--- src/rtl/seg7_pkg.sv ---
// ============================================================================
// seg7_pkg : segment pattern type, constants and code->segment decode function
// Revision : 1.0
// ============================================================================
`default_nettype none

package seg7_pkg;

  typedef logic [6:0] seg_t;  // {a,b,c,d,e,f,g}, active low

  localparam seg_t SEG_BLANK = 7'h7F;
  localparam seg_t SEG_DASH  = 7'b1111110;

  localparam seg_t SEG_0 = 7'b0000001;
  localparam seg_t SEG_1 = 7'b1001111;
  localparam seg_t SEG_2 = 7'b0010010;
  localparam seg_t SEG_3 = 7'b0000110;
  localparam seg_t SEG_4 = 7'b1001100;
  localparam seg_t SEG_5 = 7'b0100100;
  localparam seg_t SEG_6 = 7'b0100000;
  localparam seg_t SEG_7 = 7'b0001111;
  localparam seg_t SEG_8 = 7'b0000000;
  localparam seg_t SEG_9 = 7'b0000100;
  localparam seg_t SEG_A = 7'b0001000;
  localparam seg_t SEG_B = 7'b1100000;
  localparam seg_t SEG_C = 7'b0110001;
  localparam seg_t SEG_D = 7'b1000010;
  localparam seg_t SEG_E = 7'b0110000;
  localparam seg_t SEG_F = 7'b0111000;

  // Packed table: entry i is the pattern for code i.
  localparam logic [15:0][6:0] SEG_HEX_TABLE = {
    SEG_F, SEG_E, SEG_D, SEG_C, SEG_B, SEG_A, SEG_9, SEG_8,
    SEG_7, SEG_6, SEG_5, SEG_4, SEG_3, SEG_2, SEG_1, SEG_0
  };

  function automatic seg_t seg7_decode(input logic [3:0] code, input logic hex_mode);
    seg_t seg;
    if ((code > 4'd9) && !hex_mode) seg = SEG_DASH;
    else                            seg = SEG_HEX_TABLE[code];
    return seg;
  endfunction

endpackage

`default_nettype wire

--- src/rtl/seg7_scan_ctrl_decoder.sv ---
// ============================================================================
// seg7_decoder : combinational 4-bit code to active-low 7-segment pattern
// Revision     : 1.0
// ============================================================================
`default_nettype none

module seg7_decoder
  import seg7_pkg::*;
#(
  parameter int HEX_MODE = 0
) (
  input  logic [3:0] i_code,
  output seg_t       o_seg
);

  assign o_seg = seg7_decode(i_code, (HEX_MODE != 0));

endmodule

`default_nettype wire

--- src/rtl/seg7_scan_ctrl.sv ---
// ============================================================================
// seg7_scan_ctrl : multiplexed common-anode 7-segment scanner with PWM
//                  brightness, per-digit enable/dp and optional blink
//                  (blink enabled by defining SEG7_BLINK_EN)
// Revision       : 1.0
// ============================================================================
`default_nettype none

module seg7_scan_ctrl
  import seg7_pkg::*;
#(
  parameter int NUM_DIGITS  = 8,
  parameter int REFRESH_DIV = 100000,
  parameter int BRIGHT_W    = 4,
  parameter int HEX_MODE    = 0,
  parameter int BLINK_DIV   = 50000000
) (
  input  logic                    clk,
  input  logic                    reset,
  input  logic [4*NUM_DIGITS-1:0] i_digits_in,
  input  logic [NUM_DIGITS-1:0]   i_dp_in,
  input  logic [NUM_DIGITS-1:0]   i_digit_en,
  input  logic [BRIGHT_W-1:0]     i_brightness,
`ifdef SEG7_BLINK_EN
  input  logic [NUM_DIGITS-1:0]   i_blink_mask,
`endif
  output logic [NUM_DIGITS-1:0]   o_anodes_n,
  output seg_t                    o_cathodes_n,
  output logic                    o_dp_n
);

  localparam int PRE_W = $clog2(REFRESH_DIV);
  localparam int IDX_W = $clog2(NUM_DIGITS);

  logic [PRE_W-1:0]        r_presc;
  logic [IDX_W-1:0]        r_scan;
  logic [BRIGHT_W-1:0]     r_pwm;
  logic [4*NUM_DIGITS-1:0] r_digits;
  logic [NUM_DIGITS-1:0]   r_dp;
  logic [NUM_DIGITS-1:0]   r_en;

  logic                    w_slot_tick;
  logic                    w_frame_wrap;
  logic [PRE_W-1:0]        w_presc_nxt;
  logic [IDX_W-1:0]        w_scan_nxt;
  logic [BRIGHT_W-1:0]     w_pwm_nxt;
  logic [4*NUM_DIGITS-1:0] w_digits_nxt;
  logic [NUM_DIGITS-1:0]   w_dp_nxt;
  logic [NUM_DIGITS-1:0]   w_en_nxt;
  logic                    w_lit;
  logic                    w_blinked;
  logic                    w_show;
  logic [3:0]              w_code;
  seg_t                    w_seg;

  assign w_slot_tick  = (r_presc == PRE_W'(REFRESH_DIV - 1));
  assign w_frame_wrap = w_slot_tick && (r_scan == IDX_W'(NUM_DIGITS - 1));
  assign w_presc_nxt  = w_slot_tick ? '0 : r_presc + 1'b1;
  assign w_scan_nxt   = w_frame_wrap ? '0 : (w_slot_tick ? r_scan + 1'b1 : r_scan);
  assign w_pwm_nxt    = r_pwm + 1'b1;

  // Snapshot is taken at frame start so a whole frame shows one coherent value.
  assign w_digits_nxt = w_frame_wrap ? i_digits_in : r_digits;
  assign w_dp_nxt     = w_frame_wrap ? i_dp_in     : r_dp;
  assign w_en_nxt     = w_frame_wrap ? i_digit_en  : r_en;

  assign w_lit = (&i_brightness) || (w_pwm_nxt < i_brightness);

`ifdef SEG7_BLINK_EN
  localparam int BLK_W = $clog2(BLINK_DIV);

  logic [BLK_W-1:0] r_blink_cnt;
  logic             r_blink_phase;
  logic             w_blink_hit;
  logic             w_blink_phase_nxt;

  assign w_blink_hit       = (r_blink_cnt == BLK_W'(BLINK_DIV - 1));
  assign w_blink_phase_nxt = r_blink_phase ^ w_blink_hit;
  assign w_blinked         = w_blink_phase_nxt && i_blink_mask[w_scan_nxt];

  always_ff @(posedge clk) begin
    if (reset) begin
      r_blink_cnt   <= '0;
      r_blink_phase <= 1'b0;
    end else begin
      r_blink_cnt   <= w_blink_hit ? '0 : r_blink_cnt + 1'b1;
      r_blink_phase <= w_blink_phase_nxt;
    end
  end
`else
  logic w_unused_blink_div;
  assign w_unused_blink_div = ^32'(BLINK_DIV);
  assign w_blinked          = 1'b0;
`endif

  assign w_show = w_lit && w_en_nxt[w_scan_nxt] && !w_blinked;
  assign w_code = w_digits_nxt[{w_scan_nxt, 2'b00} +: 4];

  seg7_decoder #(
    .HEX_MODE (HEX_MODE)
  ) u_decoder (
    .i_code (w_code),
    .o_seg  (w_seg)
  );

  // Outputs are computed from next-state so they change on the same edge as scan_idx.
  always_ff @(posedge clk) begin
    if (reset) begin
      r_presc      <= '0;
      r_scan       <= '0;
      r_pwm        <= '0;
      r_digits     <= '0;
      r_dp         <= '0;
      r_en         <= '0;
      o_anodes_n   <= '1;
      o_cathodes_n <= SEG_BLANK;
      o_dp_n       <= 1'b1;
    end else begin
      r_presc      <= w_presc_nxt;
      r_scan       <= w_scan_nxt;
      r_pwm        <= w_pwm_nxt;
      r_digits     <= w_digits_nxt;
      r_dp         <= w_dp_nxt;
      r_en         <= w_en_nxt;
      o_anodes_n   <= w_show ? ~(NUM_DIGITS'(1) << w_scan_nxt) : '1;
      o_cathodes_n <= w_show ? w_seg : SEG_BLANK;
      o_dp_n       <= w_show ? ~w_dp_nxt[w_scan_nxt] : 1'b1;
    end
  end

endmodule

`default_nettype wire
--- config.mk ---
export PLATFORM = ihp-sg13g2
export DESIGN_NAME = seg7_scan_ctrl
export DESIGN_NICKNAME = d
export VERILOG_FILES = /design/src/rtl/seg7_pkg.sv /design/src/rtl/seg7_scan_ctrl_decoder.sv /design/src/rtl/seg7_scan_ctrl.sv
export SDC_FILE = /design/constraint.sdc
export NUM_CORES = 1
export LEC_CHECK = 0
export ABC_AREA = 1
export BUFFER_PORTS_ARGS = -buffer_cell sg13g2_buf_2
export CAP_MARGIN = 40
export CELL_PAD_IN_SITES_DETAIL_PLACEMENT = 1
export CELL_PAD_IN_SITES_GLOBAL_PLACEMENT = 1
export CORE_MARGIN = 25
export CORE_UTILIZATION = 45
export DETAILED_ROUTE_END_ITERATION = 16
export PLACE_DENSITY_LB_ADDON = 0.1
export SYNTH_ARGS = -nofsm -noshare
export SYNTH_HDL_FRONTEND = slang
export SYNTH_HIERARCHICAL = 1
export SYNTH_SLANG_ARGS = --single-unit
--- constraint.sdc ---
create_clock -name clk -period 2.6 [get_ports clk]
set_input_delay 0.26 -clock clk [delete_from_list [all_inputs] [get_ports clk]]
set_output_delay 0.26 -clock clk [all_outputs]
set_load 0.02 [all_outputs]
# Word-level counts from Yosys, hierarchy flattened
# Memories as Yosys holds them, arrays and structs flattened.
# Index checks and enable logic that the tools add are counted.
# W data, S select, Z words.
# op_classes
reduce_logical,7
add_sub_neg,3
shift,2
n_lt_le_gt_ge,4
n_mux,11
bitwise,3
n_eq_ne,2
# ops
cell,n
$mux W32,1
$shiftx A32 B6 Y4,1
$add A17 B1 Y17 const B,1
$eq A17 B17 Y1 const B,1
$mux W8,2
$not A8 Y8,1
$shl A1 B3 Y8 const A,1
$mux W7,1
$bmux W1 S3,2
$mux W3,2
$lt A4 B5 Y1 const B,1
$add A4 B1 Y4 const B,1
$gt A4 B4 Y1 const B,1
$lt A3 B4 Y1 const B,1
$lt A4 B4 Y1,1
$reduce_and A4 Y1,1
$reduce_or A2 Y1,2
$add A3 B1 Y3 const B,1
$eq A3 B3 Y1 const B,1
$mux W1,3
$reduce_or A3 Y1,1
$logic_and A1 B1 Y1,2
$not A1 Y1,2
$logic_or A1 B1 Y1,1
# word_totals
romBits,112
output_inout_bits,16
n_memories,1
regBits,88
elab_cells,43
input_bits,54
# mem_list
memory,depth,width,read_ports,rd_clocked_by_memory_dff,write_ports,line_no,text
(no name shown),16,7,1,0,0,seg7_pkg.sv:40,else seg = SEG_HEX_TABLE[code];

# Logic depth before layout (Yosys ltp)
# Gate-level depths: netlist of run 1.
# logic_depth
depth_word,8
mapped_depth,21
depth_no_buf,19

# By module
# Netlist of run 1, hierarchy kept.
# modules_own_cells
module,seq_area_each_um2,area_per_inst_um2,n_inst,cells_per_inst
seg7_scan_ctrl,4311.0,7881.8,1,485
seg7_decoder,0.0,215.9,1,27

# Worst setup path after synthesis of run 1
# OpenSTA, ideal clock, no wires.
# synth_path
path_kind,register to register
start,register r_presc[0]
end,register o_cathodes_n[3]
t_required_ps,2477
setup_ps,123
arrival_ps,1713
period_less_slack_ps,1837
path_buffers,3
slack_ps,763
stages_incl_launch_ff,21
cell_sequence,dfrbpq_1 > nand2_2 > nor2b_2 > nand2_2 > nor2_2 > nand4_1 > nor2_2 > buf_8 > buf_16 > buf_2 > o21ai_1 > o21ai_1 > nor4_1 > nor2_1 > inv_1 > nand2_1 > nand2_1 > nand2_1 > nand3_1 > inv_1 > nand2_1
# synth_via
elab_cells_between_ends,15
cone_classes,order compare (1); eq/ne (1); shift (1); mux (7); bitwise (1); reduce/logical (3); memory (1)
# synth_lines
element,line_no,text
"start, declared",seg7_scan_ctrl.sv:35,logic [PRE_W-1:0] r_presc;
"start signal, assigned",seg7_scan_ctrl.sv:119,r_presc <= w_presc_nxt;
$eq A17 B17 Y1 (*),seg7_scan_ctrl.sv:56,assign w_slot_tick = (r_presc == PRE_W'(REFRESH_DIV - 1));
$mux W3 or $logic_and A1 B1 Y1 (tied branches),"seg7_scan_ctrl.sv:59, seg7_scan_ctrl.sv:57",
$mux W3 or $mux W32 (tied branches),"seg7_scan_ctrl.sv:59, seg7_scan_ctrl.sv:63",
$shiftx A32 B6 Y4 (*),seg7_scan_ctrl.sv:97,"assign w_code = w_digits_nxt[{w_scan_nxt, 2'b00} +: 4];"
via w_code[1],seg7_scan_ctrl.sv:53,logic [3:0] w_code;
$mem_v2 Z16 W7 or $gt A4 B4 Y1 (tied branches),--,
$mux W7 (implied by the code) or $reduce_or A3 Y1 (tied branches),--,
"end signal, assigned",seg7_scan_ctrl.sv:126,o_cathodes_n <= w_show ? w_seg : SEG_BLANK;
"end, declared",seg7_scan_ctrl.sv:28,"output seg_t o_cathodes_n,"
# Mark *: on every way through the listed nets, which the timed path passes. The rest lies on a longest branch. The select of a mux whose other input is x is not followed.
# A chain may end at the register's enable or synchronous reset.

# Final worst setup path of run 1
# Same ends and word-level chain as after synthesis.

==> flow_summary.json, run 1 <==
{
  "synth.area.top_cells": "dfrbpq_1 53%, nor2_1 7.8%, nand2b_1 7.4%",
  "holdWs_ps": 186,
  "timing.fmax_mhz": 440,
  "synth_warnings": 4,
  "clkTransAtPathRegs_ps": 30,
  "num_tap_cells": 0,
  "start_kind": "flop",
  "slew_viol_final": 0,
  "coreArea_um2": 17700,
  "die_area_um2": 33900,
  "cts_setup_buffers": 0,
  "routed.top_layer": "Metal5",
  "skew_ps": 3.55,
  "drt-initial-drc-count": 133,
  "seq_power_share_pct": 66.4,
  "routed_wl_um": 16900,
  "syn_inst": 512,
  "syn_area_per_cell_um2": 15.8,
  "wl_metal2_um": 8740,
  "finalCritPeriodShare_pct": 87.5,
  "drtPass1Iterations": 4,
  "synth_seq_area_share_pct": 53.2,
  "synth_seq_cells": 88,
  "die_h_um": 184,
  "crit_fanout": 8,
  "drive_above_1_share_pct": 18.1,
  "period_needed_ps": 2270,
  "hold_viol": 0,
  "cts_tree": "done",
  "ff2ff_path_depth": 19,
  "pwr-share-clk_pct": 30.5,
  "antenna_found_initial": 0,
  "cts_buffer_depth": 2,
  "gp_congestion": 0.505,
  "power_density_nw_per_um2": 278,
  "grt_pass1_wl_um": 26700,
  "r2r_slack_ps": 330,
  "ir_worst_vdd_mv": 2.76,
  "htreeDepth": 4,
  "violations": "max-fanout violations",
  "vias": 3774,
  "io_buffers": 69,
  "grt_max_degree": 17,
  "synth.distinct_cells": 29,
  "maxCapViolations": 0,
  "fin_setup_tns_ps": 0,
  "initial_utilization_pct": 45.9,
  "drc_errors": 0,
  "yosysTopAreaCellShare_pct": 53.2,
  "synth.most_common_cell": "dfrbpq_1",
  "cts_buffers": 17,
  "hold_path_end": "r_digits[5]$_SDFF_PP0_",
  "diodes": 0,
  "die_w_um": 184,
  "cellLeakagePower_nw": 463,
  "status": "finished with violations",
  "hold_start": "i_digits_in[5]",
  "grt-ovfl-total": 0,
  "cts_hold_buf": 0,
  "dpl.hpwl_um": 13700,
  "rows": 35,
  "post-route-util_pct": 55.4,
  "ant_nets": 0,
  "hp-class": "in2reg",
  "cts_resized": 0,
  "nets": 755,
  "metal3_length_um": 7760,
  "swShare_pct": 14.9,
  "p_switching_uw": 404,
  "yosys.area.top_type": "dfrbpq_1",
  "p_int_mw": 2.31,
  "power_frac_comb_pct": 3.1,
  "end_kind": "flop",
  "crit_arrival_ps": 2480,
  "viasPerCell": 5.34,
  "finalSetupViolCount": 0,
  "synthFlopType": "dfrbpq_1",
  "drv_fanout": 1,
  "wl_metal4_um": 395,
  "grt_setup_unrepaired": "no",
  "cts_root_buf": "buf_4",
  "finalPower_mw": 2.72,
  "syn_area_um2": 8100,
  "crit_required_ps": 2810,
  "tightestPinTransition_ps": 315,
  "clk_latency_ps": 330,
  "reg2reg_to": "o_cathodes_n[3]$_SDFF_PP1_",
  "synthTopCellsByCount": "88 x dfrbpq_1, 87 x nor2_1, 66 x nand2b_1, 49 x o21ai_1, 35 x inv_1",
  "relSlewSlack_pct": 87.4,
  "critical_path_class": "reg2reg",
  "reg2reg_from": "r_presc[0]$_SDFF_PP0_",
  "syn_to_final_growth_pct": 20.7,
  "cts_sinks": 88,
  "avgRoutedWirePerCell_um": 23.9,
  "min_path_cells": 3,
  "grtUsageTotal_pct": 6.90,
  "grt_pass1_vias": 4180,
  "io_pins": 70
}
==> how the worst max path moves through the flow <==
stage | startpoint | to | slack (ps) | cells after the start
finish | r_presc[0]$_SDFF_PP0_ | o_cathodes_n[3]$_SDFF_PP1_ | 330 | 19
global route | r_presc[0]$_SDFF_PP0_ | o_cathodes_n[3]$_SDFF_PP1_ | 60 | 19
CTS | r_presc[0]$_SDFF_PP0_ | o_cathodes_n[0]$_SDFF_PP1_ | 270 | 19
detailed placement | r_presc[0]$_SDFF_PP0_ | o_cathodes_n[0]$_SDFF_PP1_ | 290 | 19
global placement | r_presc[0]$_SDFF_PP0_ | o_cathodes_n[0]$_SDFF_PP1_ | 380 | 19
floorplan | r_presc[0]$_SDFF_PP0_ | o_cathodes_n[3]$_SDFF_PP1_ | 760 | 20
==> flip-flops by register name (all words and copies together), names as in the netlist <==
register	count
o_dp_n	1
r_dp	8
o_cathodes_n	7
r_scan	3
r_pwm	4
r_digits	32
o_anodes_n	8
r_en	8
r_presc	17
==> metrics by stage <==
step	setup WS, ps	std cells	instance area, um^2
floorplan	763	599	8730
global placement	377	681	9330
detailed placement	287	681	9330
finish	325	707	9780
CTS	270	706	9770
global route	59.2	707	9780
==> worst max-delay path, cell delays in order (launching register included) <==
cell and delay (ps):
dfrbpq_1 210, nand2_2 70, nor2b_2 80, nand2_2 80, nor2_2 100, nand2_2 90, xnor2_1 150, a21oi_1 220
inv_1 160, buf_1 210, o21ai_1 130, nor3_1 50, nor2_1 170, inv_1 100, nand2_1 60, nand2_1 50
nand2_1 50, nand3_1 70, inv_1 40, nand2_1 50
==> power by group through the flow <==
| stage | Combinational [mW] | Clock, mW | Sequential (mW) |
|---|---|---|---|
| 2_1_floorplan | 0.0438 | 0 | 1.82 |
| 3_3_place_gp | 0.0802 | 0 | 1.82 |
| 3_5_place_dp | 0.0815 | 0 | 1.82 |
| 4_1_cts | 0.0817 | 0.849 | 1.80 |
| 5_1_grt | 0.0937 | 0.901 | 1.80 |
| 6_report | 0.0834 | 0.830 | 1.80 |
==> cells by family (layout without fill, tap and decap cells) <==
logic type	Yosys count	after routing	synth area share, %
DFF	88	88	53.2
buffers and inverters	60	168	6.27
xor gates and xnor gates	4	4	0.717
other	1	88	0.0896
and+or+nand+nor	306	306	33.7
AOI/OAI and AO/OA	53	53	5.94
==> layer usage <==
layer | vias to the layer above | global-route usage [%]
Metal2 | 1711 | 16.6
Metal3 | 51 | 11.3
Metal1 | 2009 | -
Metal5 | - | 0
Metal4 | 3 | 0.226
==> placed cells by master, fill, tap and decap left out <==
| cell | Yosys | routed |
|---|---|---|
| nor2b_1 | 6 | 6 |
| nor4_1 | 3 | 3 |
| nor3_1 | 19 | 19 |
| buf_1 | 9 | 31 |
| nor2_1 | 87 | 87 |
| a21oi_1 | 4 | 4 |
| and2_1 | 3 | 3 |
| xnor2_1 | 3 | 3 |
| nand2b_1 | 66 | 66 |
| inv_1 | 35 | 43 |
| tiehi | 1 | 88 |
| o21ai_1 | 49 | 49 |
| nor3_2 | 1 | 1 |
| nor2_2 | 7 | 7 |
| nand3b_1 | 1 | 1 |
| dfrbpq_1 | 88 | 88 |
| inv_2 | 4 | 4 |
| nand2_2 | 20 | 20 |
| buf_2 | 5 | 72 |
| nand3_1 | 30 | 30 |
| buf_4 | 1 | 1 |
| nand4_1 | 4 | 4 |
| nand2b_2 | 1 | 1 |
| nor2b_2 | 5 | 5 |
| buf_8 | 5 | 17 |
| and3_1 | 21 | 21 |
| nand2_1 | 32 | 32 |
| xor2_1 | 1 | 1 |
==> final cells by class <==
class                   instances  area, um^2
inverters                      39         220
tie cells                      88         639
flip-flops and latches         88        4310
repair buffers                104         902
clock inverters                 8        43.5
multi-input cells             363        3270
clock buffers                  17         392
fillers                      1261        7880
No activity file was read; power rests on OpenSTA's default activity.
==> run 2, diff against run 1 <==
ABC_AREA = unset   (was 1)
CORE_UTILIZATION = 46   (was 45)
==> run 2 against run 1 <==
Effect of this change:
- maximum frequency up 0.34%
- clock power rose by 65%
- largest cell class is now multi-input gates
- synthesized cell count increased by 19%
- critical path type unchanged
- wire length grew 25%
- highest routed layer is now Metal4
- the run still ends with max-fanout violations unresolved
- non-clock buffer count increased by 20
==> flow_summary.json, run 2 <==
{
  "viasPerCell": 5.77,
  "htreeDepth": 4,
  "tightestPinTransition_ps": 375,
  "layout_commonest_cell": "nand2_1",
  "cts_sinks": 88,
  "relSlewSlack_pct": 85.1,
  "die_h_um": 193,
  "synth.distinct_cells": 40,
  "end_kind": "flop",
  "synth.most_common_cell": "nand2_1",
  "grt-ovfl-total": 0,
  "synth_warnings": 4,
  "status": "finished with violations",
  "drc_errors": 0,
  "timing.fmax_mhz": 441,
  "busiest_layer": "Metal2",
  "gp_congestion": 0.518,
  "yosys.area.top_type": "dfrbpq_1",
  "clk_latency_ps": 310,
  "synth_seq_area_share_pct": 45.8,
  "grt_setup_unrepaired": "no",
  "syn_to_final_growth_pct": 19.7,
  "drv_fanout": 1,
  "cts_tree": "done",
  "seq_power_share_pct": 55.5,
  "start_kind": "flop",
  "die_area_um2": 37300,
  "pwr-share-clk_pct": 42.1,
  "synth_comb_area_leader": "simple AND/OR/NAND/NOR gates",
  "cellLeakagePower_nw": 518,
  "cts_buffers": 17,
  "coreArea_um2": 19900,
  "initial_utilization_pct": 47.2,
  "cts_buffer_depth": 2,
  "cts_root_buf": "buf_8",
  "num_tap_cells": 0,
  "swShare_pct": 15.2,
  "cts_resized": 0,
  "crit_arrival_ps": 2450,
  "vias": 4578,
  "io_pins": 70,
  "die_w_um": 193,
  "hp-class": "in2reg",
  "synthFlopType": "dfrbpq_1",
  "finalCritPeriodShare_pct": 87.2,
  "diodes": 0,
  "grtUsageTotal_pct": 7.93,
  "finalSetupViolCount": 0,
  "cts_hold_buf": 0,
  "critical_path_class": "reg2reg",
  "syn_area_um2": 9410,
  "routed_wl_um": 21100,
  "synth.area.top_cells": "dfrbpq_1 46%, nand2_1 9.6%, a21oi_1 7.0%",
  "period_needed_ps": 2270,
  "power_density_nw_per_um2": 290,
  "rows": 37,
  "avgRoutedWirePerCell_um": 26.6,
  "groute.layer.metal3.usage_pct": 11.6,
  "skew_ps": 17.6,
  "grt_pass1_vias": 4840,
  "io_buffers": 69,
  "post-route-util_pct": 56.5,
  "crit_required_ps": 2780,
  "synth_xor_area_share_pct": 3.39,
  "cts_setup_buffers": 0,
  "clkTransAtPathRegs_ps": 30,
  "drt-initial-drc-count": 271,
  "finalPower_mw": 3.26,
  "grt_pass1_wl_um": 33400,
  "nets": 842,
  "synthMuxAreaShare_pct": 4.07,
  "regMostFlops": "r_digits",
  "synth_simple_gate_area_share_pct": 26.0,
  "slew_viol_final": 0,
  "yosysTopAreaCellShare_pct": 45.8,
  "drtPass1Iterations": 4,
  "syn_area_per_cell_um2": 15.4,
  "layout_common_cells": "124 x nand2_1, 88 x dfrbpq_1, 88 x tiehi, 73 x a21oi_1, 69 x buf_2",
  "power_frac_comb_pct": 2.4,
  "synthTopCellsByCount": "124 x nand2_1, 88 x dfrbpq_1, 73 x a21oi_1, 43 x nor2_1, 37 x o21ai_1",
  "ir_worst_vdd_mv": 2.86,
  "hold_viol": 0,
  "grt_util_metal2_pct": 21.1,
  "r2r_slack_ps": 330,
  "crit_fanout": 8,
  "drive_above_1_share_pct": 12.6,
  "largest_reg_flops": 32,
  "ant_nets": 0,
  "antenna_found_initial": 0,
  "maxCapViolations": 0,
  "synth_compound_area_share_pct": 13.5,
  "p_int_mw": 2.77,
  "use_metal4_pct": 0.0485,
  "dpl.hpwl_um": 17000,
  "p_switching_uw": 497,
  "synth_seq_cells": 88,
  "grt_max_degree": 17,
  "fin_setup_tns_ps": 0,
  "top_regs": "r_digits (32), r_presc (17)",
  "syn_inst": 609,
  "violations": "max-fanout violations"
}
==> run 2: worst paths after layout <==
path | start | end | cells past startpoint
setup / recovery | r_scan[0]$_SDFF_PP0_ | o_cathodes_n[0]$_SDFF_PP1_ | 11
hold / removal | i_digits_in[5] | r_digits[5]$_SDFF_PP0_ | 3
setup reg to reg | r_scan[0]$_SDFF_PP0_ | o_cathodes_n[0]$_SDFF_PP1_ | 11
hold reg to reg | r_digits[30]$_SDFF_PP0_ | r_digits[30]$_SDFF_PP0_ | 2
==> run 2: worst max-delay path, cell delays in order (launching register included) <==
cell and delay [ps]:
dfrbpq_1 200, buf_1 190, buf_1 220, inv_1 200, nor2_1 250, nand2_1 130
a21oi_2 80, nor2_1 60, a221oi_1 300, buf_1 230, buf_1 190, nand3b_1 110
==> run 2: stage by stage <==
step | instances | hold WS, ps | instance area (um^2) | setup WS (ps)
after floorplan | 696 | 271 | 10000 | 756
after CTS | 794 | 102 | 11300 | 298
final | 794 | 124 | 11300 | 333
after detailed placement | 769 | 295 | 10500 | 315
after global placement | 769 | 283 | 10500 | 368
after global routing | 794 | 89.8 | 11300 | 128
==> run 2: final cells by class <==
cell class                 instances  area [um^2]
clock buffer                      17          749
multi-input combinational        455         4410
timing repair buffer             124         1030
inverter                          14         78.0
clock inverter                     8         43.5
tie                               88          639
fill                            1379         8680
sequential                        88         4310
==> run 2: cells by family (layout without fill, tap and decap cells) <==
group,after synthesis,after routing
and+or+nand+nor,283,283
AOI/OAI and AO/OA,130,130
DFF,88,88
buffers and inverters,65,163
xor gates and xnor gates,22,22
muxes,20,20
other,1,88
==> run 2: power groups by stage <==
stage	sequential, mW	combinational (mW)	clock, mW
floorplan	1.82	0.0464	0
global placement	1.83	0.0751	0
global route	1.81	0.0898	1.46
CTS	1.81	0.0774	1.41
finish	1.81	0.0794	1.37
detailed placement	1.83	0.0768	0
==> run 2: metal layers <==
layer   up-vias  routed length (um)  part of all wire, %
Metal5        -                   0                    0
Metal4        0                 325                  1.5
Metal3       77                8750                   41
Metal2     2084               12000                   57
Metal1     2417                   -                    -
==> run 3, diff against run 2 <==
CELL_PAD_IN_SITES_DETAIL_PLACEMENT = unset   (was 1)
CELL_PAD_IN_SITES_GLOBAL_PLACEMENT = unset   (was 1)
CORE_UTILIZATION = 50   (was 46)
==> run 3 against run 2 <==
Effect of this change:
- the run still ends with max-fanout violations unresolved
- clock skew fell by 13 ps
- combinational power shrank 3.7%
- clock power shrank 40%
- non-clock buffer count rose by 1
- first-iteration DRC count decreased by 26%
- largest power group unchanged
==> flow_summary.json, run 3 (synthesis gave the netlist of run 2 again) <==
{
  "status": "finished with violations",
  "violations": "max-fanout violations",
  "regMostFlops": "r_digits",
  "power_frac_comb_pct": 2.8,
  "ant_nets": 0,
  "cts_hold_buf": 0,
  "grt_max_degree": 17,
  "antenna_found_initial": 0,
  "crit_required_ps": 2810,
  "routed_wl_um": 18600,
  "p_int_mw": 2.31,
  "nets": 843,
  "drtPass1Iterations": 5,
  "skew_ps": 5.12,
  "finalCritPeriodShare_pct": 85.6,
  "pwr-share-clk_pct": 30.4,
  "diodes": 0,
  "io_pins": 70,
  "finalSetupViolCount": 0,
  "avgRoutedWirePerCell_um": 23.4,
  "die_area_um2": 35000,
  "hp-class": "in2reg",
  "relSlewSlack_pct": 81.5,
  "power_density_nw_per_um2": 248,
  "place_ws_ps": 398,
  "cts_sinks": 88,
  "cts_tree": "done",
  "drc_errors": 0,
  "tightestPinTransition_ps": 464,
  "start_kind": "flop",
  "cellLeakagePower_nw": 484,
  "die_h_um": 187,
  "cts_resized": 0,
  "crit_arrival_ps": 2440,
  "grtUsageTotal_pct": 7.42,
  "htreeDepth": 4,
  "setup_slack_ps": 374,
  "grt_pass1_wl_um": 29700,
  "clkTransAtPathRegs_ps": 40,
  "fin_setup_tns_ps": 0,
  "grt_pass1_vias": 4723,
  "crit_fanout": 8,
  "drt-initial-drc-count": 201,
  "gp_congestion": 0.489,
  "critical_path_class": "reg2reg",
  "seq_power_share_pct": 66.7,
  "viasPerCell": 5.77,
  "ir_worst_vdd_mv": 5.29,
  "timing.fmax_mhz": 449,
  "holdWs_ps": 50.6,
  "rows": 35,
  "num_tap_cells": 0,
  "cts_setup_buffers": 0,
  "end_kind": "flop",
  "grt_setup_unrepaired": "no",
  "die_w_um": 187,
  "period_needed_ps": 2230,
  "grt-ovfl-total": 0,
  "cts_root_buf": "buf_4",
  "maxCapViolations": 0,
  "io_buffers": 69,
  "syn_to_final_growth_pct": 16.0,
  "coreArea_um2": 18000,
  "dpl.hpwl_um": 15100,
  "vias": 4591,
  "top_regs": "r_digits (32), r_presc (17)",
  "initial_utilization_pct": 52.2,
  "fillers": 1001,
  "p_switching_uw": 402,
  "finalPower_mw": 2.71,
  "drv_fanout": 1,
  "swShare_pct": 14.8,
  "slew_viol_final": 0,
  "clk_latency_ps": 340,
  "layout_common_cells": "124 x nand2_1, 88 x dfrbpq_1, 88 x tiehi, 73 x a21oi_1, 71 x buf_2",
  "cts_buffer_depth": 2,
  "drive_above_1_share_pct": 12.8,
  "cts_buffers": 17,
  "layout_commonest_cell": "nand2_1",
  "hold_viol": 0,
  "largest_reg_flops": 32
}
[run 3: changes by cell type in the layout (fill, tap and decap cells not counted)]
cell    change
buf_1       -1
buf_16     -16
buf_2       +2
buf_4       +1
buf_8      +15
[run 3: area by class of cell]
class / count / area [um^2] / area share [%]
inverters: 14 / 78.0 / 0.715
clock inverters: 8 / 43.5 / 0.399
clock buffers: 17 / 392 / 3.59
repair buffers: 125 / 1040 / 9.49
multi-input cells: 455 / 4410 / 40.4
tie cells: 88 / 639 / 5.85
flip-flops and latches: 88 / 4310 / 39.5
[run 3: worst max-delay path, stage by stage, from the launching register on]
cell and delay, ps:
dfrbpq_1 220, nand2_2 80, or4_1 270, or3_1 260
buf_1 190, o21ai_1 120, a21oi_1 100, a221oi_1 250
buf_1 200, nor2_1 80, a22oi_1 120, nand3_1 90
nand3b_1 110
[run 3: metrics by stage]
stage | utilization (%) | area, um^2 | instances
finish | 60.5 | 10900 | 795
global route | 60.5 | 10900 | 795
CTS | 60.5 | 10900 | 795
detailed placement | 58.1 | 10500 | 770
global placement | 58.1 | 10500 | 770
floorplan | - | 10000 | 696
[run 3: metal layers]
metal / track usage [%] / wire length, um
Metal2: 18.5 / 9560
Metal3: 11.9 / 8500
Metal4: 0 / 551
Metal5: 0 / 27
[run 3: power groups by stage]
| stage | logic (mW) | clock network [mW] | registers [mW] |
|---|---|---|---|
| CTS | 0.0748 | 0.847 | 1.81 |
| finish | 0.0765 | 0.824 | 1.81 |
| global placement | 0.0737 | 0 | 1.83 |
| detailed placement | 0.0745 | 0 | 1.83 |
| global route | 0.0868 | 0.894 | 1.81 |
| floorplan | 0.0464 | 0 | 1.82 |
[run 3: path summary, 6_finish.rpt]
kind / startpoint / to / slack, ps / cells past startpoint
worst min-delay path: reset / r_pwm[1]$_SDFF_PP0_ / 50 / 2
worst max-delay path: r_presc[9]$_SDFF_PP0_ / o_cathodes_n[3]$_SDFF_PP1_ / 370 / 12
worst max register to register: r_presc[9]$_SDFF_PP0_ / o_cathodes_n[3]$_SDFF_PP1_ / 370 / 12
worst min register to register: r_digits[28]$_SDFF_PP0_ / r_digits[28]$_SDFF_PP0_ / 290 / 2
